Note: the PDK is modified. The flow below ran on ASAP7 with modified .lib files, in which the cells' delays, pin capacitances and power were randomly rescaled. The results are therefore not those of the original ASAP7. The other PDK files (.lef, .gds, wire RC) are unchanged.

### config.mk
export PLATFORM = asap7
export DESIGN_NAME = mem_access_ctrl_flat
export DESIGN_NICKNAME = d
export VERILOG_FILES = /design/src/rtl/mem_access_ctrl_if.sv /design/src/rtl/mem_access_ctrl.sv /design/src/flat_wrapper.sv
export SDC_FILE = /design/constraint.sdc
export NUM_CORES = 1
export LEC_CHECK = 0
export BUFFER_PORTS_ARGS = -buffer_cell BUFx3_ASAP7_75t_R
export CORE_MARGIN = 1
export CORE_UTILIZATION = 40
export CORNER = TC
export CTS_CLUSTER_SIZE = 24
export DETAILED_ROUTE_END_ITERATION = 10
export HOLD_SLACK_MARGIN = 3.0
export PLACE_DENSITY = 0.63
export SETUP_SLACK_MARGIN = 15.0
export SYNTH_ARGS = -nofsm -noshare
export SYNTH_HDL_FRONTEND = slang
export SYNTH_SLANG_ARGS = --single-unit
export TC_NLDM_LIB_FILES = /design/modified/asap7sc7p5t_AO_RVT_TT_nldm_211120.lib /design/modified/asap7sc7p5t_INVBUF_RVT_TT_nldm_220122.lib /design/modified/asap7sc7p5t_OA_RVT_TT_nldm_211120.lib /design/modified/asap7sc7p5t_SIMPLE_RVT_TT_nldm_211120.lib /design/modified/asap7sc7p5t_SEQ_RVT_TT_nldm_220123.lib
### constraint.sdc
# times in ps, capacitances in fF
create_clock -name clk -period 280 [get_ports clk]
set_clock_uncertainty 10 [all_clocks]
set_input_delay 28 -clock clk [delete_from_list [all_inputs] [get_ports clk]]
set_output_delay 28 -clock clk [all_outputs]
set_load 2 [all_outputs]
### src/rtl/mem_access_ctrl_if.sv
`default_nettype none
// ============================================================================
// mem_access_ctrl_if : request/response handshake and memory bus bundle
// Rev 1.0
// ============================================================================
interface mem_access_ctrl_if #(
   parameter int ADDR_W = 2,
   parameter int DATA_W = 8,
   parameter int ERR_W  = 4
);
   logic              req_valid;
   logic              req_ready;
   logic              req_write;
   logic              req_verify;
   logic [ADDR_W-1:0] req_addr;
   logic [DATA_W-1:0] req_wdata;
   logic              rsp_valid;
   logic              rsp_ready;
   logic [DATA_W-1:0] rsp_rdata;
   logic              rsp_err;
   logic [ERR_W-1:0]  err_cnt;
   logic [ADDR_W-1:0] mem_add;
   logic              mem_rw;
   logic [DATA_W-1:0] mem_i;
   logic [DATA_W-1:0] mem_s;

   // Controller view: owns the memory bus and the response channel.
   modport master (
      input  req_valid, req_write, req_verify, req_addr, req_wdata,
      input  rsp_ready, mem_s,
      output req_ready, rsp_valid, rsp_rdata, rsp_err, err_cnt,
      output mem_add, mem_rw, mem_i
   );

   modport slave (
      output req_valid, req_write, req_verify, req_addr, req_wdata,
      output rsp_ready, mem_s,
      input  req_ready, rsp_valid, rsp_rdata, rsp_err, err_cnt,
      input  mem_add, mem_rw, mem_i
   );
endinterface
`default_nettype wire

### src/rtl/mem_access_ctrl.sv
`default_nettype none
// ============================================================================
// mem_access_ctrl : single-outstanding read/write/verify controller for a
//                   small register-file memory. Rev 1.0
// ============================================================================
module mem_access_ctrl #(
   parameter int ADDR_W = 2,
   parameter int DATA_W = 8,
   parameter int ERR_W  = 4
) (
   input  wire logic         clk,
   input  wire logic         reset,
   mem_access_ctrl_if.master bus
);

   typedef enum logic [2:0] {
      ST_IDLE = 3'd0,
      ST_WR   = 3'd1,
      ST_RD   = 3'd2,
      ST_VFY  = 3'd3,
      ST_RSP  = 3'd4
   } state_t;

   state_t            state_q,     state_d;
   logic              req_ready_q, req_ready_d;
   logic              rsp_valid_q, rsp_valid_d;
   logic [DATA_W-1:0] rsp_rdata_q, rsp_rdata_d;
   logic              rsp_err_q,   rsp_err_d;
   logic [ERR_W-1:0]  err_cnt_q,   err_cnt_d;
   logic [ADDR_W-1:0] mem_add_q,   mem_add_d;
   logic              mem_rw_q,    mem_rw_d;
   logic [DATA_W-1:0] mem_i_q,     mem_i_d;
   logic              verify_q,    verify_d;
   logic              mismatch;

   // mem_i_q doubles as the latched write data used by the verify compare.
   assign mismatch = (bus.mem_s != mem_i_q);

   always_comb begin
      state_d     = state_q;
      req_ready_d = req_ready_q;
      rsp_valid_d = rsp_valid_q;
      rsp_rdata_d = rsp_rdata_q;
      rsp_err_d   = rsp_err_q;
      err_cnt_d   = err_cnt_q;
      mem_add_d   = mem_add_q;
      mem_rw_d    = 1'b0;
      mem_i_d     = mem_i_q;
      verify_d    = verify_q;

      case (state_q)
         ST_IDLE: begin
            if (bus.req_valid) begin
               mem_add_d   = bus.req_addr;
               mem_i_d     = bus.req_wdata;
               verify_d    = bus.req_verify & bus.req_write;
               req_ready_d = 1'b0;
               if (bus.req_write) begin
                  mem_rw_d = 1'b1;
                  state_d  = ST_WR;
               end else begin
                  state_d  = ST_RD;
               end
            end
         end
         ST_WR: begin
            if (verify_q) begin
               state_d = ST_VFY;
            end else begin
               rsp_rdata_d = mem_i_q;
               rsp_err_d   = 1'b0;
               rsp_valid_d = 1'b1;
               state_d     = ST_RSP;
            end
         end
         ST_RD: begin
            rsp_rdata_d = bus.mem_s;
            rsp_err_d   = 1'b0;
            rsp_valid_d = 1'b1;
            state_d     = ST_RSP;
         end
         ST_VFY: begin
            rsp_rdata_d = bus.mem_s;
            rsp_err_d   = mismatch;
            if (mismatch && (err_cnt_q != {ERR_W{1'b1}}))
               err_cnt_d = err_cnt_q + ERR_W'(1);
            rsp_valid_d = 1'b1;
            state_d     = ST_RSP;
         end
         ST_RSP: begin
            if (bus.rsp_ready) begin
               rsp_valid_d = 1'b0;
               req_ready_d = 1'b1;
               state_d     = ST_IDLE;
            end
         end
         default: begin
            req_ready_d = 1'b1;
            rsp_valid_d = 1'b0;
            state_d     = ST_IDLE;
         end
      endcase
   end

   always_ff @(posedge clk or negedge reset) begin
      if (!reset) begin
         state_q     <= ST_IDLE;
         req_ready_q <= 1'b1;
         rsp_valid_q <= 1'b0;
         rsp_rdata_q <= '0;
         rsp_err_q   <= 1'b0;
         err_cnt_q   <= '0;
         mem_add_q   <= '0;
         mem_rw_q    <= 1'b0;
         mem_i_q     <= '0;
         verify_q    <= 1'b0;
      end else begin
         state_q     <= state_d;
         req_ready_q <= req_ready_d;
         rsp_valid_q <= rsp_valid_d;
         rsp_rdata_q <= rsp_rdata_d;
         rsp_err_q   <= rsp_err_d;
         err_cnt_q   <= err_cnt_d;
         mem_add_q   <= mem_add_d;
         mem_rw_q    <= mem_rw_d;
         mem_i_q     <= mem_i_d;
         verify_q    <= verify_d;
      end
   end

   assign bus.req_ready = req_ready_q;
   assign bus.rsp_valid = rsp_valid_q;
   assign bus.rsp_rdata = rsp_rdata_q;
   assign bus.rsp_err   = rsp_err_q;
   assign bus.err_cnt   = err_cnt_q;
   assign bus.mem_add   = mem_add_q;
   assign bus.mem_rw    = mem_rw_q;
   assign bus.mem_i     = mem_i_q;

endmodule
`default_nettype wire

### src/flat_wrapper.sv
// flat-port wrapper written by rule: the top's interface ports become plain ports
module mem_access_ctrl_flat 
#(
   parameter int ADDR_W = 2,
   parameter int DATA_W = 8,
   parameter int ERR_W  = 4
)
  (clk, reset, bus_req_valid, bus_req_write, bus_req_verify, bus_req_addr, bus_req_wdata, bus_rsp_ready, bus_mem_s, bus_req_ready, bus_rsp_valid, bus_rsp_rdata, bus_rsp_err, bus_err_cnt, bus_mem_add, bus_mem_rw, bus_mem_i);
  mem_access_ctrl_if #(.ADDR_W(ADDR_W), .DATA_W(DATA_W), .ERR_W(ERR_W)) bus_i ();
  input  wire logic clk;
  input  wire logic reset;
  input wire logic [$bits(bus_i.req_valid)-1:0] bus_req_valid;
  input wire logic [$bits(bus_i.req_write)-1:0] bus_req_write;
  input wire logic [$bits(bus_i.req_verify)-1:0] bus_req_verify;
  input wire logic [$bits(bus_i.req_addr)-1:0] bus_req_addr;
  input wire logic [$bits(bus_i.req_wdata)-1:0] bus_req_wdata;
  input wire logic [$bits(bus_i.rsp_ready)-1:0] bus_rsp_ready;
  input wire logic [$bits(bus_i.mem_s)-1:0] bus_mem_s;
  output wire logic [$bits(bus_i.req_ready)-1:0] bus_req_ready;
  output wire logic [$bits(bus_i.rsp_valid)-1:0] bus_rsp_valid;
  output wire logic [$bits(bus_i.rsp_rdata)-1:0] bus_rsp_rdata;
  output wire logic [$bits(bus_i.rsp_err)-1:0] bus_rsp_err;
  output wire logic [$bits(bus_i.err_cnt)-1:0] bus_err_cnt;
  output wire logic [$bits(bus_i.mem_add)-1:0] bus_mem_add;
  output wire logic [$bits(bus_i.mem_rw)-1:0] bus_mem_rw;
  output wire logic [$bits(bus_i.mem_i)-1:0] bus_mem_i;
  assign bus_i.req_valid = bus_req_valid;
  assign bus_i.req_write = bus_req_write;
  assign bus_i.req_verify = bus_req_verify;
  assign bus_i.req_addr = bus_req_addr;
  assign bus_i.req_wdata = bus_req_wdata;
  assign bus_i.rsp_ready = bus_rsp_ready;
  assign bus_i.mem_s = bus_mem_s;
  assign bus_req_ready = bus_i.req_ready;
  assign bus_rsp_valid = bus_i.rsp_valid;
  assign bus_rsp_rdata = bus_i.rsp_rdata;
  assign bus_rsp_err = bus_i.rsp_err;
  assign bus_err_cnt = bus_i.err_cnt;
  assign bus_mem_add = bus_i.mem_add;
  assign bus_mem_rw = bus_i.mem_rw;
  assign bus_mem_i = bus_i.mem_i;
  mem_access_ctrl #(.ADDR_W(ADDR_W), .DATA_W(DATA_W), .ERR_W(ERR_W)) u_core (.clk(clk), .reset(reset), .bus(bus_i));
endmodule
### asap7_excerpts/config.mk
# Excerpt of asap7/config.mk
# The design's config.mk overrides what is set with ?=.
export DONT_USE_CELLS          = *x1p*_ASAP7* *xp*_ASAP7*
export DONT_USE_CELLS          += SDF* ICG*
export IO_PLACER_H             ?= M4
export IO_PLACER_V             ?= M5
export PLACE_DENSITY ?= 0.60
export MIN_ROUTING_LAYER       ?= M2
export MIN_CLK_ROUTING_LAYER   ?= M4
export MAX_ROUTING_LAYER       ?= M7
### asap7_excerpts/tech.lef
# Excerpt of asap7/lef/asap7_tech_1x_201209.lef
LAYER M1
  TYPE ROUTING ;
  DIRECTION VERTICAL ;
  PITCH 0.036 ;
  WIDTH 0.018 ;
END M1
LAYER M2
  TYPE ROUTING ;
  DIRECTION HORIZONTAL ;
  WIDTH 0.018 ;
  PITCH 0.045 0.036 ;
END M2
LAYER M3
  TYPE ROUTING ;
  DIRECTION VERTICAL ;
  PITCH 0.036 ;
  WIDTH 0.018 ;
END M3
LAYER M4
  TYPE ROUTING ;
  DIRECTION HORIZONTAL ;
  PITCH 0.048 ;
  WIDTH 0.024 ;
END M4
LAYER M5
  TYPE ROUTING ;
  DIRECTION VERTICAL ;
  PITCH 0.048 ;
  WIDTH 0.024 ;
END M5
LAYER M6
  TYPE ROUTING ;
  DIRECTION HORIZONTAL ;
  PITCH 0.064 ;
  WIDTH 0.032 ;
END M6
LAYER M7
  TYPE ROUTING ;
  DIRECTION VERTICAL ;
  PITCH 0.064 ;
  WIDTH 0.032 ;
  TYPE ROUTING ;
  DIRECTION VERTICAL ;
END M7
# Excerpt of asap7/lef/asap7sc7p5t_28_R_1x_220121a.lef
SITE asap7sc7p5t
  CLASS CORE ;
  SIZE 0.054 BY 0.270 ;
END asap7sc7p5t
### asap7_excerpts/setRC.tcl
# Excerpt of asap7/setRC.tcl
# Resistance in kohm and capacitance in fF, per um of wire. Final timing uses extracted values instead.
set_layer_rc -layer M2 -resistance 4.62311E-02 -capacitance 1.84542E-01
set_layer_rc -layer M3 -resistance 3.63251E-02 -capacitance 1.53955E-01
set_layer_rc -layer M4 -resistance 2.03083E-02 -capacitance 1.89434E-01
set_layer_rc -layer M5 -resistance 1.93005E-02 -capacitance 1.71593E-01
set_layer_rc -layer M6 -resistance 1.18619E-02 -capacitance 1.76146E-01
set_layer_rc -layer M7 -resistance 1.25311E-02 -capacitance 1.47030E-01
set_wire_rc -signal -resistance 3.23151E-02 -capacitance 1.73323E-01
set_wire_rc -clock -resistance 5.13971E-02 -capacitance 1.44549E-01
### asap7_excerpts/modified/cells.lib
/* modified .lib (not the original values) */
/* Excerpt of the modified library that the flow read. Cells: for some kinds of gate, the type with
   the most total area after synthesis (run 1). Some cells of the worst setup path after synthesis
   (run 1) are included. Some of that path's arcs have their delay table, with only the index points
   near the path's slews and loads. Of an arc's conditions, only those that set its delay on the
   path are kept. Further tables are examples, with their first few index points only. Units and
   nominal conditions, the same in each file, are given once. Everything else is left out. */
/* /design/modified/asap7sc7p5t_AO_RVT_TT_nldm_211120.lib (modified) */
library (asap7sc7p5t_AO_RVT_TT_nldm_211120) {
  delay_model : table_lookup;
  capacitive_load_unit (1,ff);
  leakage_power_unit : "1pW";
  time_unit : "1ps";
  voltage_unit : "1V";
  nom_voltage : 0.7;
  lu_table_template (delay_template_7x7_x1) {
    variable_1 : input_net_transition;
    variable_2 : total_output_net_capacitance;
  }
  power_lut_template (power_template_7x7_x1) {
    variable_1 : input_transition_time;
    variable_2 : total_output_net_capacitance;
  }
  cell (AO21x1_ASAP7_75t_R) {
    area : 0.08748;
    leakage_power () {
      value : 101.92;
    }
    pin (Y) {
      direction : output;
      function : "(A1 * A2) + (B)";
      max_capacitance : 46.08;
      internal_power () {
        related_pin : "B";
        when : "(!A1 * !A2)";
        rise_power (power_template_7x7_x1) {
          index_1 ("5, 10, 20");
          index_2 ("0.72, 1.44");
          values ( \
            "0.0950077, 0.0988184", \
            "0.0910973, 0.0946928", \
            "0.0872658, 0.0902961" \
          );
        }
      }
    }
    pin (A1) {
      direction : input;
      capacitance : 0.633868;
      rise_capacitance : 0.633868;
      fall_capacitance : 0.624126;
    }
    pin (A2) {
      direction : input;
      capacitance : 0.649823;
      rise_capacitance : 0.649823;
      fall_capacitance : 0.649355;
    }
    pin (B) {
      direction : input;
      capacitance : 0.65064;
      rise_capacitance : 0.643541;
      fall_capacitance : 0.65064;
    }
  }
  cell (AOI21x1_ASAP7_75t_R) {
    area : 0.11664;
    pin (Y) {
      direction : output;
      function : "(!A1 * !B) + (!A2 * !B)";
      max_capacitance : 23.04;
      timing () {
        related_pin : "B";
        timing_sense : negative_unate;
        timing_type : combinational;
        when : "(A1 * !A2)";
        cell_rise (delay_template_7x7_x1) {
          index_1 ("10, 20");
          index_2 ("0.36, 0.72");
          values ( \
            "7.21329, 8.22787", \
            "9.15397, 10.4164" \
          );
        }
      }
    }
    pin (A1) {
      direction : input;
      capacitance : 1.26827;
      rise_capacitance : 1.25267;
      fall_capacitance : 1.26827;
    }
    pin (A2) {
      direction : input;
      capacitance : 1.09815;
      rise_capacitance : 1.09815;
      fall_capacitance : 1.09721;
    }
    pin (B) {
      direction : input;
      capacitance : 1.29318;
      rise_capacitance : 1.29318;
      fall_capacitance : 1.29094;
    }
  }
}
/* /design/modified/asap7sc7p5t_INVBUF_RVT_TT_nldm_220122.lib (modified) */
library (asap7sc7p5t_INVBUF_RVT_TT_nldm_211120) {
  lu_table_template (delay_template_7x7_x1) {
    variable_1 : input_net_transition;
    variable_2 : total_output_net_capacitance;
  }
  power_lut_template (power_template_7x7_x1) {
    variable_1 : input_transition_time;
    variable_2 : total_output_net_capacitance;
  }
  cell (BUFx12f_ASAP7_75t_R) {
    area : 0.26244;
    leakage_power () {
      value : 810.36;
    }
    pin (Y) {
      direction : output;
      function : "A";
      max_capacitance : 368.64;
    }
    pin (A) {
      direction : input;
      capacitance : 3.13946;
      rise_capacitance : 3.13946;
      fall_capacitance : 3.13749;
    }
  }
  cell (BUFx6f_ASAP7_75t_R) {
    area : 0.1458;
    pin (Y) {
      direction : output;
      function : "A";
      max_capacitance : 184.32;
      timing () {
        related_pin : "A";
        timing_sense : positive_unate;
        timing_type : combinational;
        cell_rise (delay_template_7x7_x1) {
          index_1 ("20, 40");
          index_2 ("2.88, 5.76");
          values ( \
            "18.1475, 20.3616", \
            "22.7335, 25.0154" \
          );
        }
      }
    }
    pin (A) {
      direction : input;
      capacitance : 1.61185;
      rise_capacitance : 1.61026;
      fall_capacitance : 1.61185;
    }
  }
  cell (INVx1_ASAP7_75t_R) {
    area : 0.04374;
    leakage_power () {
      value : 26.6026;
    }
    pin (Y) {
      direction : output;
      function : "!A";
      max_capacitance : 46.08;
      internal_power () {
        related_pin : "A";
        rise_power (power_template_7x7_x1) {
          index_1 ("5, 10");
          index_2 ("0.72, 1.44, 2.88");
          values ( \
            "0.106987, 0.109786, 0.111677", \
            "0.102289, 0.104929, 0.105738" \
          );
        }
      }
    }
    pin (A) {
      direction : input;
      capacitance : 0.582732;
      rise_capacitance : 0.582732;
      fall_capacitance : 0.582468;
    }
  }
  cell (INVx2_ASAP7_75t_R) {
    area : 0.05832;
    pin (Y) {
      direction : output;
      function : "!A";
      max_capacitance : 92.16;
      timing () {
        related_pin : "A";
        timing_sense : negative_unate;
        timing_type : combinational;
        cell_rise (delay_template_7x7_x1) {
          index_1 ("20, 40, 80");
          index_2 ("1.44, 2.88");
          values ( \
            "8.96727, 12.0036", \
            "12.0438, 16.2676", \
            "16.2202, 22.0665" \
          );
        }
      }
    }
    pin (A) {
      direction : input;
      capacitance : 1.12124;
      rise_capacitance : 1.12124;
      fall_capacitance : 1.12011;
    }
  }
}
/* /design/modified/asap7sc7p5t_OA_RVT_TT_nldm_211120.lib (modified) */
library (asap7sc7p5t_OA_RVT_TT_nldm_211120) {
  lu_table_template (delay_template_7x7_x1) {
    variable_1 : input_net_transition;
    variable_2 : total_output_net_capacitance;
  }
  cell (OA211x2_ASAP7_75t_R) {
    area : 0.11664;
    leakage_power () {
      value : 134.679;
    }
    pin (Y) {
      direction : output;
      function : "(A1 * B * C) + (A2 * B * C)";
      max_capacitance : 92.16;
      timing () {
        related_pin : "B";
        timing_sense : positive_unate;
        timing_type : combinational;
        when : "(A1 * A2 * C)";
        cell_fall (delay_template_7x7_x1) {
          index_1 ("5, 10, 20");
          index_2 ("1.44, 2.88");
          values ( \
            "30.5283, 34.0162", \
            "32.0468, 35.5639", \
            "34.9181, 38.4183" \
          );
        }
      }
    }
    pin (A1) {
      direction : input;
      capacitance : 0.449045;
      rise_capacitance : 0.444473;
      fall_capacitance : 0.449045;
    }
    pin (A2) {
      direction : input;
      capacitance : 0.475555;
      rise_capacitance : 0.475319;
      fall_capacitance : 0.475555;
    }
    pin (B) {
      direction : input;
      capacitance : 0.362307;
      rise_capacitance : 0.362307;
      fall_capacitance : 0.356545;
    }
    pin (C) {
      direction : input;
      capacitance : 0.372098;
      rise_capacitance : 0.372098;
      fall_capacitance : 0.364188;
    }
  }
}
/* /design/modified/asap7sc7p5t_SIMPLE_RVT_TT_nldm_211120.lib (modified) */
library (asap7sc7p5t_SIMPLE_RVT_TT_nldm_211120) {
  lu_table_template (delay_template_7x7_x1) {
    variable_1 : input_net_transition;
    variable_2 : total_output_net_capacitance;
  }
  cell (AND2x2_ASAP7_75t_R) {
    area : 0.08748;
    leakage_power () {
      value : 128.816;
    }
    pin (Y) {
      direction : output;
      function : "(A * B)";
      max_capacitance : 92.16;
      timing () {
        related_pin : "A";
        timing_sense : positive_unate;
        timing_type : combinational;
        cell_rise (delay_template_7x7_x1) {
          index_1 ("5, 10, 20");
          index_2 ("1.44, 2.88, 5.76");
          values ( \
            "23.9384, 28.3526, 36.0218", \
            "25.4305, 29.8314, 37.5302", \
            "28.2745, 32.6678, 40.347" \
          );
        }
      }
    }
    pin (A) {
      direction : input;
      capacitance : 0.633157;
      rise_capacitance : 0.633157;
      fall_capacitance : 0.615835;
    }
    pin (B) {
      direction : input;
      capacitance : 0.689482;
      rise_capacitance : 0.689093;
      fall_capacitance : 0.689482;
    }
  }
  cell (NAND2x1_ASAP7_75t_R) {
    area : 0.08748;
    leakage_power () {
      value : 63.8648;
    }
    pin (Y) {
      direction : output;
      function : "(!A) + (!B)";
      max_capacitance : 46.08;
      timing () {
        related_pin : "B";
        timing_sense : negative_unate;
        timing_type : combinational;
        cell_fall (delay_template_7x7_x1) {
          index_1 ("10, 20");
          index_2 ("0.72, 1.44, 2.88");
          values ( \
            "7.73654, 9.76077, 13.6938", \
            "9.70501, 12.4534, 16.8584" \
          );
        }
      }
    }
    pin (A) {
      direction : input;
      capacitance : 0.970379;
      rise_capacitance : 0.970379;
      fall_capacitance : 0.934892;
    }
    pin (B) {
      direction : input;
      capacitance : 0.970524;
      rise_capacitance : 0.969066;
      fall_capacitance : 0.970524;
    }
  }
  cell (NOR2x1_ASAP7_75t_R) {
    area : 0.08748;
    leakage_power () {
      value : 67.2915;
    }
    pin (Y) {
      direction : output;
      function : "(!A * !B)";
      max_capacitance : 46.08;
      timing () {
        related_pin : "A";
        timing_sense : negative_unate;
        timing_type : combinational;
        cell_rise (delay_template_7x7_x1) {
          index_1 ("5, 10");
          index_2 ("0.72, 1.44, 2.88");
          values ( \
            "10.6356, 13.8507, 20.1845", \
            "12.3586, 15.5991, 21.9659" \
          );
        }
      }
    }
    pin (A) {
      direction : input;
      capacitance : 1.16158;
      rise_capacitance : 1.11794;
      fall_capacitance : 1.16158;
    }
    pin (B) {
      direction : input;
      capacitance : 1.17993;
      rise_capacitance : 1.17993;
      fall_capacitance : 1.17706;
    }
  }
  cell (OR3x1_ASAP7_75t_R) {
    area : 0.08748;
    leakage_power () {
      value : 48.4054;
    }
    pin (Y) {
      direction : output;
      function : "(A) + (B) + (C)";
      max_capacitance : 46.08;
      timing () {
        related_pin : "B";
        timing_sense : positive_unate;
        timing_type : combinational;
        cell_rise (delay_template_7x7_x1) {
          index_1 ("20, 40");
          index_2 ("0.72, 1.44");
          values ( \
            "12.0877, 14.0961", \
            "14.7861, 16.8146" \
          );
        }
      }
    }
    pin (A) {
      direction : input;
      capacitance : 0.567849;
      rise_capacitance : 0.567849;
      fall_capacitance : 0.565836;
    }
    pin (B) {
      direction : input;
      capacitance : 0.53094;
      rise_capacitance : 0.520073;
      fall_capacitance : 0.53094;
    }
    pin (C) {
      direction : input;
      capacitance : 0.531214;
      rise_capacitance : 0.519334;
      fall_capacitance : 0.531214;
    }
  }
  cell (TIEHIx1_ASAP7_75t_R) {
    area : 0.04374;
    leakage_power () {
      value : 0.613783;
    }
    pin (H) {
      direction : output;
      function : "1";
    }
  }
  cell (XOR2x1_ASAP7_75t_R) {
    area : 0.17496;
    leakage_power () {
      value : 127.639;
    }
    pin (Y) {
      direction : output;
      function : "(A * !B) + (!A * B)";
      max_capacitance : 46.08;
      timing () {
        related_pin : "A";
        timing_sense : positive_unate;
        timing_type : combinational;
        when : "!B";
        cell_rise (delay_template_7x7_x1) {
          index_1 ("5, 10");
          index_2 ("0.72, 1.44, 2.88");
          values ( \
            "20.2836, 24.0039, 30.9325", \
            "22.3013, 25.9487, 32.8998" \
          );
        }
      }
    }
    pin (A) {
      direction : input;
      capacitance : 1.8228;
      rise_capacitance : 1.8228;
      fall_capacitance : 1.80334;
    }
    pin (B) {
      direction : input;
      capacitance : 1.8271;
      rise_capacitance : 1.8271;
      fall_capacitance : 1.77696;
    }
  }
}
/* /design/modified/asap7sc7p5t_SEQ_RVT_TT_nldm_220123.lib (modified) */
library (asap7sc7p5t_SEQ_RVT_TT_nldm_220123) {
  lu_table_template (delay_template_7x7) {
    variable_1 : input_net_transition;
    variable_2 : total_output_net_capacitance;
  }
  power_lut_template (passive_power_template_7x1) {
    variable_1 : input_transition_time;
  }
  cell (DFFASRHQNx1_ASAP7_75t_R) {
    area : 0.37908;
    leakage_power () {
      value : 294.326;
    }
    pin (QN) {
      direction : output;
      function : "IQN";
      max_capacitance : 46.08;
      timing () {
        related_pin : "CLK";
        timing_sense : non_unate;
        timing_type : rising_edge;
        cell_fall (delay_template_7x7) {
          index_1 ("5, 10");
          index_2 ("5.76, 11.52, 23.04");
          values ( \
            "95.9679, 121.689, 167.834", \
            "98.0257, 123.753, 169.893" \
          );
        }
      }
    }
    pin (CLK) {
      direction : input;
      capacitance : 0.569366;
      rise_capacitance : 0.569366;
      fall_capacitance : 0.567148;
      internal_power () {
        when : "(!D * !RESETN * !SETN * !QN)";
        rise_power (passive_power_template_7x1) {
          index_1 ("5, 10, 20");
          values ( \
            "0.205601, 0.203363, 0.199606" \
          );
        }
      }
    }
    pin (D) {
      direction : input;
      capacitance : 0.690865;
      rise_capacitance : 0.690865;
      fall_capacitance : 0.687269;
    }
    pin (RESETN) {
      direction : input;
      capacitance : 0.909942;
      rise_capacitance : 0.909942;
      fall_capacitance : 0.906909;
    }
    pin (SETN) {
      direction : input;
      capacitance : 1.32772;
      rise_capacitance : 1.32501;
      fall_capacitance : 1.32772;
    }
    ff (IQN,IQNN) {
      clear : "!SETN";
      clocked_on : "CLK";
      next_state : "!D";
      preset : "!RESETN";
    }
  }
}
Results with the modified .lib:
# ---- After elaboration in Yosys (flattened, before gate mapping)
# Cells that the tools add are included.
dict set report op_classes {
  eq_ne 9
  bitwise 3
  reduce_logical 13
  addsub 1
  n_mux 18
}
# operator count
set ops {}
lappend ops {{$pmux W8 S2} 1}
lappend ops {{$pmux W3 S4} 1}
lappend ops {{$reduce_and A2 Y1} 5}
lappend ops {{$mux W3} 3}
lappend ops {{$mux W1} 8}
lappend ops {{$mux W8} 1}
lappend ops {{$ne A8 B8 Y1} 1}
lappend ops {{$eq A3 B2 Y1 const B} 2}
lappend ops {{$ne A2 B2 Y1 const B} 3}
lappend ops {{$pmux W1 S3} 2}
lappend ops {{$reduce_and A3 Y1} 2}
lappend ops {{$add A4 B1 Y4 const B} 1}
lappend ops {{$ne A4 B4 Y1 const B} 1}
lappend ops {{$pmux W1 S4} 1}
lappend ops {{$eq A3 B1 Y1 const B} 1}
lappend ops {{$eq A3 B3 Y1 const B} 1}
lappend ops {{$logic_not A3 Y1} 1}
lappend ops {{$reduce_bool A3 Y1} 1}
lappend ops {{$reduce_or A3 Y1} 1}
lappend ops {{$mux W2} 1}
lappend ops {{$not A1 Y1} 2}
lappend ops {{$reduce_bool A2 Y1} 1}
lappend ops {{$reduce_or A2 Y1} 1}
lappend ops {{$and A1 B1 Y1} 1}
lappend ops {{$logic_and A1 B1 Y1} 1}
dict set report totals {
  word_cells 54
  regBits 30
  in_bits 24
}

# ---- Longest topological paths before layout
# Gate-level depths: netlist (run 1).
dict set report logic_depth {
  word_depth 4
  ltp_mapped 7
}

# ---- Worst setup path before layout (run 1)
# Ideal clock, no wire load.
dict set report synth_path {
  path_type {register to register}
  startpoint {reg u_core.state_q[2]}
  endpoint {reg u_core.rsp_rdata_q[1] (netlist: u_core.bus.rsp_rdata[1])}
  path_stages_with_launch 8
  slack_ps 19.4
  arrival_time_ps 221.7
  required_ps 241.2
  cell_sequence {DFFASRHQNx1 -> INVx2 -> OR3x1 -> BUFx3 -> BUFx6f -> NAND2x1 -> OA211x2 -> AOI21x1}
}
dict set report synth_between {
  elab_chain_len 4
  elab_cells_between_ends 8
}
# element line
set synth_rtl {}
lappend synth_rtl {{start: declaration} mem_access_ctrl.sv:24} ;# state_t state_q, state_d;
lappend synth_rtl {{start signal: assignment} mem_access_ctrl.sv:118} ;# state_q <= state_d;
lappend synth_rtl {{$eq A3 B2 Y1} mem_access_ctrl.sv:51} ;# case (state_q)
lappend synth_rtl {{$reduce_or A2 Y1 (no source line)} n/a}
lappend synth_rtl {{$reduce_bool A2 Y1 (no source line)} n/a}
lappend synth_rtl {{$reduce_and A2 Y1 (no source line)} n/a}
lappend synth_rtl {{end signal: assignment} mem_access_ctrl.sv:121} ;# rsp_rdata_q <= rsp_rdata_d;
lappend synth_rtl {{end: declaration} mem_access_ctrl.sv:27} ;# logic [DATA_W-1:0] rsp_rdata_q, rsp_rdata_d;
# Parallel ways exist; a longest one is shown, timed or not.
# A chain may end at the register's enable or synchronous reset.

# ---- Final worst setup path (run 1)
dict set report layout_path {
  startpoint {reg u_core.state_q[0]}
  endpoint {reg u_core.mem_i_q[4] (netlist: u_core.bus.mem_i[4])}
}
dict set report layout_between {
  elab_chain_len 2
}
# element line
set layout_rtl {}
lappend layout_rtl {{$logic_not A3 Y1} mem_access_ctrl.sv:51}
lappend layout_rtl {{$reduce_and A2 Y1 (no source line)} n/a}
lappend layout_rtl {{end signal: assignment} mem_access_ctrl.sv:126} ;# mem_i_q <= mem_i_d;
lappend layout_rtl {{end: declaration} mem_access_ctrl.sv:32} ;# logic [DATA_W-1:0] mem_i_q, mem_i_d;
# No other way between the ends.

# ---- Cells and area after synthesis (run 1), for the excerpt's cell types
# cell_type count area_um2
set synth_cells_by_type {}
lappend synth_cells_by_type {DFFASRHQNx1 30 11.372}
lappend synth_cells_by_type {AO21x1 16 1.400}
lappend synth_cells_by_type {INVx1 32 1.400}
lappend synth_cells_by_type {XOR2x1 8 1.400}
lappend synth_cells_by_type {NAND2x1 11 0.962}
lappend synth_cells_by_type {NOR2x1 11 0.962}
lappend synth_cells_by_type {AOI21x1 8 0.933}
lappend synth_cells_by_type {OA211x2 8 0.933}
lappend synth_cells_by_type {OR3x1 5 0.437}
lappend synth_cells_by_type {AND2x2 4 0.350}
lappend synth_cells_by_type {BUFx12f 1 0.262}
lappend synth_cells_by_type {BUFx6f 1 0.146}
lappend synth_cells_by_type {INVx2 2 0.117}
lappend synth_cells_by_type {TIEHIx1 1 0.044}
lappend synth_cells_by_type {{types not in the excerpt (12)} 26 2.770}
lappend synth_cells_by_type {{all cells} 164 23.488}

# ---- Cell delays on the worst setup path before layout (run 1)
# Ideal clock, no wire load.
dict set report synth_launch {
  path_type {register to register}
  launch_clock_arrival_ps 0.0
}
# cell_type arc edge_in_out in_slew_ps fanout load_fF arc_delay_ps t_out_ps
set synth_path_arcs {}
lappend synth_path_arcs {DFFASRHQNx1 {CLK -> QN} {rise -> fall} 0.0 7 6.54 97.4 97.4}
lappend synth_path_arcs {INVx2 {A -> Y} {fall -> rise} 72.9 5 2.71 20.4 117.8}
lappend synth_path_arcs {OR3x1 {B -> Y} {rise -> rise} 23.6 1 0.84 12.9 130.7}
lappend synth_path_arcs {BUFx3 {A -> Y} {rise -> rise} 7.7 7 7.42 23.2 153.9}
lappend synth_path_arcs {BUFx6f {A -> Y} {rise -> rise} 23.7 10 5.74 21.2 175.1}
lappend synth_path_arcs {NAND2x1 {B -> Y} {rise -> fall} 12.0 1 0.36 7.0 182.1}
lappend synth_path_arcs {OA211x2 {B -> Y} {fall -> fall} 6.9 1 1.29 30.8 212.9}
lappend synth_path_arcs {AOI21x1 {B -> Y} {fall -> rise} 13.1 1 0.69 8.8 221.7}
dict set report synth_path_end {
  arrival_time_ps 221.7
  required_ps 241.2
  slack_ps 19.4
}

Results with the modified .lib:
==> impl_metrics.py, run 1 <==
metrics = {
    "grt": {
        "overflow": 0,
        "grt_pass1_wl_um": 758,
        "grt_pass1_vias": 1820,
        "grt_max_degree": 31,
        "grtUsageTotal_pct": 6.55,
    },
    "placed_design": {
        "post-place-ws_ps": 18.5,
        "gp_congestion": 0.523,
        "dp_hpwl_um": 335,
        "numPortBuffers": 49,
    },
    "timing": {
        "max_freq_mhz": 3870,
        "finalSetupViolations": 0,
        "setup-tns-final_ps": 0,
        "worst_slack_ps": 21.7,
        "rsz0062_at_grt": "no",
        "worst_slew_pin_slew_ps": 143,
        "slew_headroom_pct": 55.4,
        "fin_crit_ps": 258,
        "period_share_pct": 92.3,
        "slew_viol_final": 0,
        "hold_violations": 0,
    },
    "synth": {
        "ys_warn_count": 1,
        "yosysTopAreaCell": "DFFASRHQNx1",
        "syn_area_per_cell_um2": 0.143,
        "ys.flop_type": "DFFASRHQNx1",
        "synth-seq-cells": 30,
        "synthCells": 164,
        "synth.distinct_cells": 26,
        "synth_top_cell_area_share_pct": 48.4,
        "synth_seq_area_share_pct": 48.4,
        "synth.cell_area_um2": 23.5,
        "synthTopCellsByArea": "DFFASRHQNx1 (48%), AO21x1 (6.0%), INVx1 (6.0%), XOR2x1 (6.0%), NAND2x1 (4.1%)",
        "async_flop_share_pct": 100,
    },
    "die": {
        "coreArea_um2": 57.6,
        "die_h_um": 9.66,
        "dieWidth_um": 9.66,
        "ios": 50,
        "fp-row-count": 28,
        "die_area_um2": 93.4,
        "start_util_pct": 40.8,
    },
    "layout": {
        "finalNetCount": 329,
        "final_common_cell": "BUFx3",
        "syn_to_final_growth_pct": 50.2,
        "antenna_cells": 0,
        "fillers": 342,
        "final_cell_mix": "BUFx3 (60), BUFx2 (54), INVx1 (32)",
        "drive_above_1_share_pct": 46.1,
    },
    "worst_setup_path": {
        "cp_top_family": "simple AND/OR/NAND/NOR gates",
        "arrival_ps": 281,
        "critical_path_required_ps": 302,
        "path_max_fanout": 20,
        "crit_path_start_kind": "register",
        "path_cells": "AND2x2 -> AND2x4 -> BUFx6f -> NOR2x1 -> AO21x1",
        "slowest_delay_ps": 91,
        "cp_num_buf_inv": 1,
        "crit_type": "reg -> reg",
        "crit_path_end_kind": "register",
        "critPathSlowestCell": "DFFASRHQNx1",
    },
    "clock_network": {
        "clk_pin_slew_ps": 32,
        "cts_buffers": 5,
        "cts_max_level": 2,
        "cts_resized": 0,
        "tritoncts": "built",
        "cts_root_buf": "BUFx2",
        "clock_sinks": 30,
        "insertion_delay_ps": 51,
        "clock_path_buffers": 2,
    },
    "drt": {
        "drt_first_iter_violations": 35,
        "drc": 0,
        "wl_m3_um": 224,
        "viasPerCell": 5.12,
        "first_pass_iters": 2,
        "route.vias.total": 1855,
        "post_drt_wl_per_cell_um": 1.24,
        "wirelength_um": 449,
        "dr_wl_m4_um": 43,
        "ant_nets": 0,
        "m2_length_um": 155,
    },
    "power_and_ir_drop": {
        "p_leak_uw": 0.0230,
        "p_per_area_mw_per_mm2": 20200,
        "vdd_drop_max_uv": 3810,
    },
    "outcome": {
        "status": "complete, no violations",
    },
    "flow_run": {
        "maxCapViolations": 0,
    },
    "worst_hold_path": {
        "hold_path.class": "in -> reg",
    },
}
[repair_timing]
action | 4_1_cts | 5_1_grt
hold buffers | 49 | 0
endpoints found under the hold margin | 54 | 0
setup buffers | 1 | 0
setup endpoints to repair | 10 | 0
[Yosys cell counts, types with 2 or more instances]
cell and number:
AND2x2 4, AND2x4 2, AND3x1 4, AND4x1 3, AO21x1 16, AOI21x1 8, BUFx3 3, DFFASRHQNx1 30
INVx1 32, INVx2 2, NAND2x1 11, NOR2x1 11, OA211x2 8, OA21x2 3, OAI21x1 4, OR2x2 2
OR3x1 5, XOR2x1 8
[cell families after synthesis]
group / count (synthesis) / synth area share [%]
AO/OA/AOI/OAI: 42 / 18.9
XOR/XNOR: 8 / 5.96
other: 1 / 0.186
buffers and inverters: 39 / 9.31
flip-flops: 30 / 48.4
AND/OR/NAND/NOR: 44 / 17.3
[worst reg2reg max path, stage delays in order (launching register included)]
cell and delay, ps:
DFFASRHQNx1 91, AND2x2 47, AND2x4 34, BUFx6f 27, NOR2x1 18, AO21x1 13
[area by class of cell]
| class | instances | area [um^2] | area share (%) |
|---|---|---|---|
| Clock buffer | 5 | 0.365 | 1.03 |
| Clock inverter | 3 | 0.233 | 0.661 |
| Inverter | 34 | 1.52 | 4.30 |
| Multi-Input combinational cell | 94 | 9.89 | 28.0 |
| Sequential cell | 30 | 11.4 | 32.2 |
| Tap cell | 56 | 1.63 | 4.63 |
| Tie cell | 30 | 1.31 | 3.72 |
| Timing Repair Buffer | 110 | 8.97 | 25.4 |
[registers in the layout, summed over array words and instances, names as in the netlist]
name,cells
u_core.state_q,3
u_core.bus.rsp_rdata,8
u_core.verify_q,1
u_core.bus.err_cnt,4
u_core.bus.mem_i,8
u_core.bus.mem_add,2
u_core.bus.mem_rw,1
u_core.bus.rsp_err,1
u_core.bus.req_ready,1
u_core.bus.rsp_valid,1
[worst paths after layout]
kind / start / endpoint / slack (ps) / cells after the start
max: u_core.state_q[0]$_DFFE_PN0P_ / u_core.bus.mem_i[4]$_DFFE_PN0P_ / 22 / 5
min: bus_req_write / u_core.verify_q$_DFFE_PN0P_ / 5 / 5
max reg2reg: u_core.state_q[0]$_DFFE_PN0P_ / u_core.bus.mem_i[4]$_DFFE_PN0P_ / 22 / 5
min reg2reg: u_core.bus.rsp_rdata[3]$_DFFE_PN0P_ / u_core.bus.rsp_rdata[3]$_DFFE_PN0P_ / 51 / 1
max in group asynchronous: reset / u_core.bus.req_ready$_DFFE_PN1P_ / 175 / 3
min in group asynchronous: reset / u_core.bus.mem_i[7]$_DFFE_PN0P_ / 7 / 3
[power by group]
| group | switching [uW] | internal (uW) | total (uW) |
|---|---|---|---|
| combinational | 198 | 226 | 424 |
| sequential | 52.8 | 155 | 208 |
| clock | 53.7 | 26.5 | 80.2 |
| total | 305 | 408 | 712 |
[routing by layer]
| layer | global-route usage, % | part of all wire, % | vias to the layer above |
|---|---|---|---|
| M5 | 2.98 | 5.8 | 0 |
| M2 | 13.2 | 35 | 962 |
| M6 | 0 | 0 | 0 |
| M3 | 13.2 | 50 | 92 |
| M1 | - | - | 767 |
| M4 | 2.81 | 9.6 | 34 |
| M7 | 0 | 0 | - |
[metrics by stage]
stage               hold WS, ps  instances  util [%]  total power, uW  instance area (um^2)
floorplan                 -13.7        193         -              471                  24.8
global placement           27.9        304      53.9              615                  31.0
detailed placement         28.2        304      53.9              618                  31.0
CTS                        4.20        362      61.3              717                  35.3
global route               4.55        362      61.3              742                  35.3
finish                     5.46        362      61.3              712                  35.3
Note: power is estimated with default switching activity, not from simulation.
==> run 2, diff against run 1 <==
--- a/config.mk
+++ b/config.mk
@@ -6,6 +6,7 @@
 export NUM_CORES = 1
 export LEC_CHECK = 0
 export BUFFER_PORTS_ARGS = -buffer_cell BUFx3_ASAP7_75t_R
+export CORE_ASPECT_RATIO = 0.9
 export CORE_MARGIN = 1
 export CORE_UTILIZATION = 40
 export CORNER = TC
Results with the modified .lib:
==> impl_metrics.py, run 2 (synthesis gave the netlist of run 1 again) <==
metrics = {
    "grt": {
        "grtUsageTotal_pct": 6.48,
        "grt_pass1_wl_um": 762,
        "grt_max_degree": 31,
        "overflow": 0,
        "grt_pass1_vias": 1793,
    },
    "timing": {
        "worst_slack_ps": 19.8,
        "rsz0062_at_grt": "yes",
        "finalSetupViolations": 0,
        "setup-tns-final_ps": 0,
        "period_share_pct": 92.9,
        "hold_violations": 0,
        "max_freq_mhz": 3840,
        "worst_slew_pin_slew_ps": 146,
        "slew_viol_final": 0,
        "fin_crit_ps": 260,
        "slew_headroom_pct": 54.5,
    },
    "power_and_ir_drop": {
        "p_int_uw": 425,
        "p_leak_uw": 0.0234,
        "combPwrFrac_pct": 59.0,
        "clockPowerShare_pct": 12.3,
        "switching_power_uw": 303,
        "vdd_drop_max_uv": 4270,
        "power_frac_seq_pct": 28.8,
        "p_sw_share_pct": 41.6,
        "p_per_area_mw_per_mm2": 20500,
        "power_uw": 728,
    },
    "worst_setup_path": {
        "crit_type": "reg -> reg",
        "ff2ff_path_depth": 5,
        "r2r_setup_slack_ps": 20,
        "reg2reg_to": "u_core.bus.err_cnt[2]$_DFFE_PN0P_",
        "crit_path_start_kind": "register",
        "critical_path_required_ps": 301,
        "arrival_ps": 281,
        "reg2reg_from": "u_core.bus.mem_i[7]$_DFFE_PN0P_",
        "path_max_fanout": 6,
        "crit_path_end_kind": "register",
    },
    "flow_run": {
        "maxCapViolations": 0,
    },
    "placed_design": {
        "numPortBuffers": 49,
        "post-place-ws_ps": 14.4,
        "dp_hpwl_um": 339,
        "gp_congestion": 0.525,
    },
    "clock_network": {
        "cts_root_buf": "BUFx2",
        "clock_path_buffers": 2,
        "clock_sinks": 30,
        "insertion_delay_ps": 50,
        "tritoncts": "built",
        "cts_buffers": 5,
        "cts_max_level": 2,
        "clk_pin_slew_ps": 31,
    },
    "die": {
        "die_area_um2": 93.4,
        "dieWidth_um": 10.1,
        "ios": 50,
        "die_h_um": 9.27,
        "coreArea_um2": 56.5,
        "fp-row-count": 26,
        "start_util_pct": 41.6,
    },
    "drt": {
        "drc": 0,
        "route.vias.total": 1874,
        "drt_first_iter_violations": 35,
        "viasPerCell": 5.21,
        "wirelength_um": 457,
        "post_drt_wl_per_cell_um": 1.27,
        "first_pass_iters": 2,
        "ant_nets": 0,
    },
    "layout": {
        "drive_above_1_share_pct": 46.4,
        "syn_to_final_growth_pct": 51.0,
        "final_common_cell": "BUFx3",
        "final_cell_mix": "BUFx3 (62), BUFx2 (55), INVx1 (33)",
        "finalNetCount": 331,
        "antenna_cells": 0,
    },
    "worst_hold_path": {
        "worst_hold_path.num_cells": 5,
        "hold_end": "u_core.verify_q$_DFFE_PN0P_",
        "hold_path.class": "in -> reg",
        "timing.hold.worst.start": "bus_req_write",
    },
    "outcome": {
        "status": "complete, no violations",
    },
}
==> run 2: changes by cell type in the layout (fill, tap and decap cells not counted), sizes merged <==
cell and change:
INV -1, BUF +3
==> run 2: metrics by stage <==
| step | instances | instance area, um^2 | hold WS (ps) | util, % |
|---|---|---|---|---|
| 4_1_cts | 357 | 35.1 | 3.18 | 62.1 |
| 5_1_grt | 360 | 35.5 | 3.48 | 62.8 |
| 3_5_place_dp | 299 | 30.8 | 27.4 | 54.5 |
| 2_1_floorplan | 193 | 24.8 | -13.7 | - |
| 6_report | 360 | 35.5 | 6.38 | 62.8 |
| 3_3_place_gp | 299 | 30.8 | 27.0 | 54.5 |
==> run 2: cell type report <==
type	instances	area, um^2
Multi-Input combinational cell	94	10.0
Tie cell	30	1.31
Clock inverter	2	0.117
Clock buffer	6	0.539
Sequential cell	30	11.4
Tap cell	52	1.52
Inverter	34	1.52
Fill cell	328	21.0
Timing Repair Buffer	112	9.07
==> run 2: critical path, cell delays in order (launching register included) <==
cell	delay, ps
DFFASRHQNx1	95
XOR2x1	37
AND4x1	46
AO21x2	23
OR4x2	13
OA21x2	18
==> run 2: per-layer routing <==
metal,routed length [um],vias to the layer above,GRT usage [%]
M1,-,770,-
M2,163,976,13.0
M3,217,96,12.2
M4,45,32,3.36
M5,30,0,3.51
M6,0,0,0
M7,0,-,0
==> run 2: how the worst max path moves through the flow <==
stage / slack (ps) / cells past startpoint / to / start
after CTS: 16 / 5 / u_core.bus.mem_add[0]$_DFFE_PN0P_ / u_core.state_q[0]$_DFFE_PN0P_
after global placement: 16 / 5 / u_core.bus.mem_add[0]$_DFFE_PN0P_ / u_core.state_q[1]$_DFFE_PN0P_
after global routing: 13 / 5 / u_core.bus.err_cnt[2]$_DFFE_PN0P_ / u_core.bus.mem_i[7]$_DFFE_PN0P_
after floorplan: 19 / 7 / u_core.bus.rsp_rdata[1]$_DFFE_PN0P_ / u_core.state_q[2]$_DFFE_PN0P_
final: 20 / 5 / u_core.bus.err_cnt[2]$_DFFE_PN0P_ / u_core.bus.mem_i[7]$_DFFE_PN0P_
after detailed placement: 14 / 5 / u_core.bus.mem_add[0]$_DFFE_PN0P_ / u_core.state_q[1]$_DFFE_PN0P_
==> run 2: what timing repair did <==
| action | 4_1_cts | 5_1_grt |
|---|---|---|
| hold endpoints to repair | 54 | 2 |
| hold buffers | 48 | 2 |
| setup buffers | 2 | 1 |
| gates resized for setup | 0 | 3 |
| pin swaps | 1 | 0 |
| endpoints found under the setup margin | 10 | 11 |
==> run 2: power by group through the flow <==
stage          combinational (uW)  sequential [uW]  clock [uW]
2_1_floorplan                 250              221           0
3_3_place_gp                  394              215           0
3_5_place_dp                  397              216           0
4_1_cts                       422              210        90.3
5_1_grt                       450              214        93.7
6_report                      429              209        89.2
==> run 3, diff against run 2 <==
==> constraint.sdc (replaced) <==
# times in ps, capacitances in fF
create_clock -name clk -period 280 [get_ports clk]
set_clock_uncertainty 10 [all_clocks]
set_input_delay 84 -clock clk [delete_from_list [all_inputs] [get_ports clk]]
set_output_delay 84 -clock clk [all_outputs]
set_load 2 [all_outputs]
Results with the modified .lib:
==> impl_metrics.py, run 3 (synthesis gave the netlist of run 1 again) <==
metrics = {
    "drt": {
        "first_pass_iters": 3,
        "wirelength_um": 448,
        "post_drt_wl_per_cell_um": 1.31,
        "ant_nets": 0,
        "drt_first_iter_violations": 29,
        "viasPerCell": 5.24,
        "route.vias.total": 1787,
        "drc": 0,
    },
    "clock_network": {
        "cts_buffers": 5,
        "clk_pin_slew_ps": 33,
        "clock_sinks": 30,
        "tritoncts": "built",
        "clock_path_buffers": 2,
        "cts_root_buf": "BUFx2",
        "cts_max_level": 2,
        "insertion_delay_ps": 51,
    },
    "die": {
        "fp-row-count": 26,
        "die_h_um": 9.27,
        "ios": 50,
        "die_area_um2": 93.4,
        "dieWidth_um": 10.1,
        "start_util_pct": 41.6,
        "coreArea_um2": 56.5,
    },
    "layout": {
        "fin_cells": 341,
        "finalNetCount": 312,
        "final_common_cell": "BUFx3",
        "postLayoutCellArea_um2": 34.5,
        "utilization_pct": 61.1,
        "syn_to_final_growth_pct": 46.9,
        "antenna_cells": 0,
        "final_cell_mix": "BUFx3 (93), DFFASRHQNx1 (30), TIEHIx1 (30)",
        "drive_above_1_share_pct": 45.7,
    },
    "placed_design": {
        "gp_congestion": 0.535,
        "dp_cells": 301,
        "place_area_um2": 30.9,
        "dp_hpwl_um": 337,
        "numPortBuffers": 49,
    },
    "timing": {
        "max_freq_mhz": 3580,
        "setup-tns-final_ps": 0,
        "hold_violations": 0,
        "slew_viol_final": 0,
        "worst_slew_pin_slew_ps": 105,
        "rsz0062_at_grt": "yes",
        "fin_crit_ps": 280,
        "period_share_pct": 99.9,
        "finalSetupViolations": 0,
        "slew_headroom_pct": 67.2,
    },
    "power_and_ir_drop": {
        "power_uw": 812,
        "vdd_drop_max_uv": 4160,
        "p_leak_uw": 0.0235,
        "p_per_area_mw_per_mm2": 23500,
    },
    "grt": {
        "grtUsageTotal_pct": 6.29,
        "grt_pass1_vias": 1731,
        "grt_max_degree": 31,
        "grt_pass1_wl_um": 737,
        "overflow": 0,
    },
    "worst_setup_path": {
        "critical_path_required_ps": 186,
        "crit_path_end_kind": "output pin",
        "r2r_setup_slack_ps": 19,
        "path_max_fanout": 2,
        "crit_type": "reg -> out",
        "arrival_ps": 186,
        "crit_path_start_kind": "register",
    },
    "worst_hold_path": {
        "hold_path.class": "in -> async",
    },
    "outcome": {
        "status": "complete, no violations",
    },
    "flow_run": {
        "maxCapViolations": 0,
    },
}
[run 3: cell count changes in the layout (fill, tap and decap cells not counted), sizes merged]
cell  before  now
BUF      118   98
INV       36   37
[run 3: layer usage]
metal | wire length (um) | part of all wire (%) | track usage (%)
M7 | 0 | 0 | 0
M6 | 0 | 0 | 0
M5 | 31 | 6.9 | 3.33
M4 | 43 | 9.6 | 3.23
M3 | 189 | 42 | 10.9
M2 | 184 | 41 | 13.9
[run 3: worst max-delay path, cell delays in order, from the launching register on]
cell and delay (ps):
DFFASRHQNx1 84, BUFx3 28, INVx2 6, BUFx3 15
[run 3: timing repair]
action	CTS	global route
setup buffers	21	12
pin swaps	0	4
resized for setup	7	2
endpoints found under the hold margin	0	0
hold buffers	0	0
setup endpoints to repair	22	33
[run 3: cell type report]
| type | count | area [um^2] |
|---|---|---|
| Clock buffer | 5 | 0.365 |
| Clock inverter | 3 | 0.233 |
| Fill cell | 326 | 22.0 |
| Inverter | 34 | 1.63 |
| Multi-Input combinational cell | 94 | 9.94 |
| Sequential cell | 30 | 11.4 |
| Tap cell | 52 | 1.52 |
| Tie cell | 30 | 1.31 |
| Timing Repair Buffer | 93 | 8.14 |
[run 3: worst paths after layout]
kind                                                          start                             endpoint  depth (start not counted)
min in group clk                                   bus_req_wdata[0]      u_core.bus.mem_i[0]$_DFFE_PN0P_                          2
worst min register to register  u_core.bus.rsp_rdata[7]$_DFFE_PN0P_  u_core.bus.rsp_rdata[7]$_DFFE_PN0P_                          1
worst max register to register        u_core.state_q[0]$_DFFE_PN0P_      u_core.bus.mem_i[2]$_DFFE_PN0P_                          5
worst min-delay path                                          reset     u_core.bus.rsp_valid$_DFFE_PN0P_                          1
worst max-delay path                u_core.bus.mem_i[3]$_DFFE_PN0P_                         bus_mem_i[3]                          3
max in group asynchronous                                     reset     u_core.bus.req_ready$_DFFE_PN1P_                          1
[run 3: metrics by stage]
step | setup slack, ps | hold slack, ps
2_1_floorplan | 19.4 | 42.3
3_3_place_gp | 16.6 | 54.2
3_5_place_dp | 12.7 | 55.0
4_1_cts | 0.273 | 18.9
5_1_grt | -4.64 | 15.9
6_report | 0.291 | 17.6
[run 3: where the power goes]
group | switching (uW) | internal (uW) | total, uW
logic | 235 | 302 | 537
registers | 39.5 | 155 | 194
clock network | 54.4 | 26.5 | 80.9
total | 328 | 483 | 812
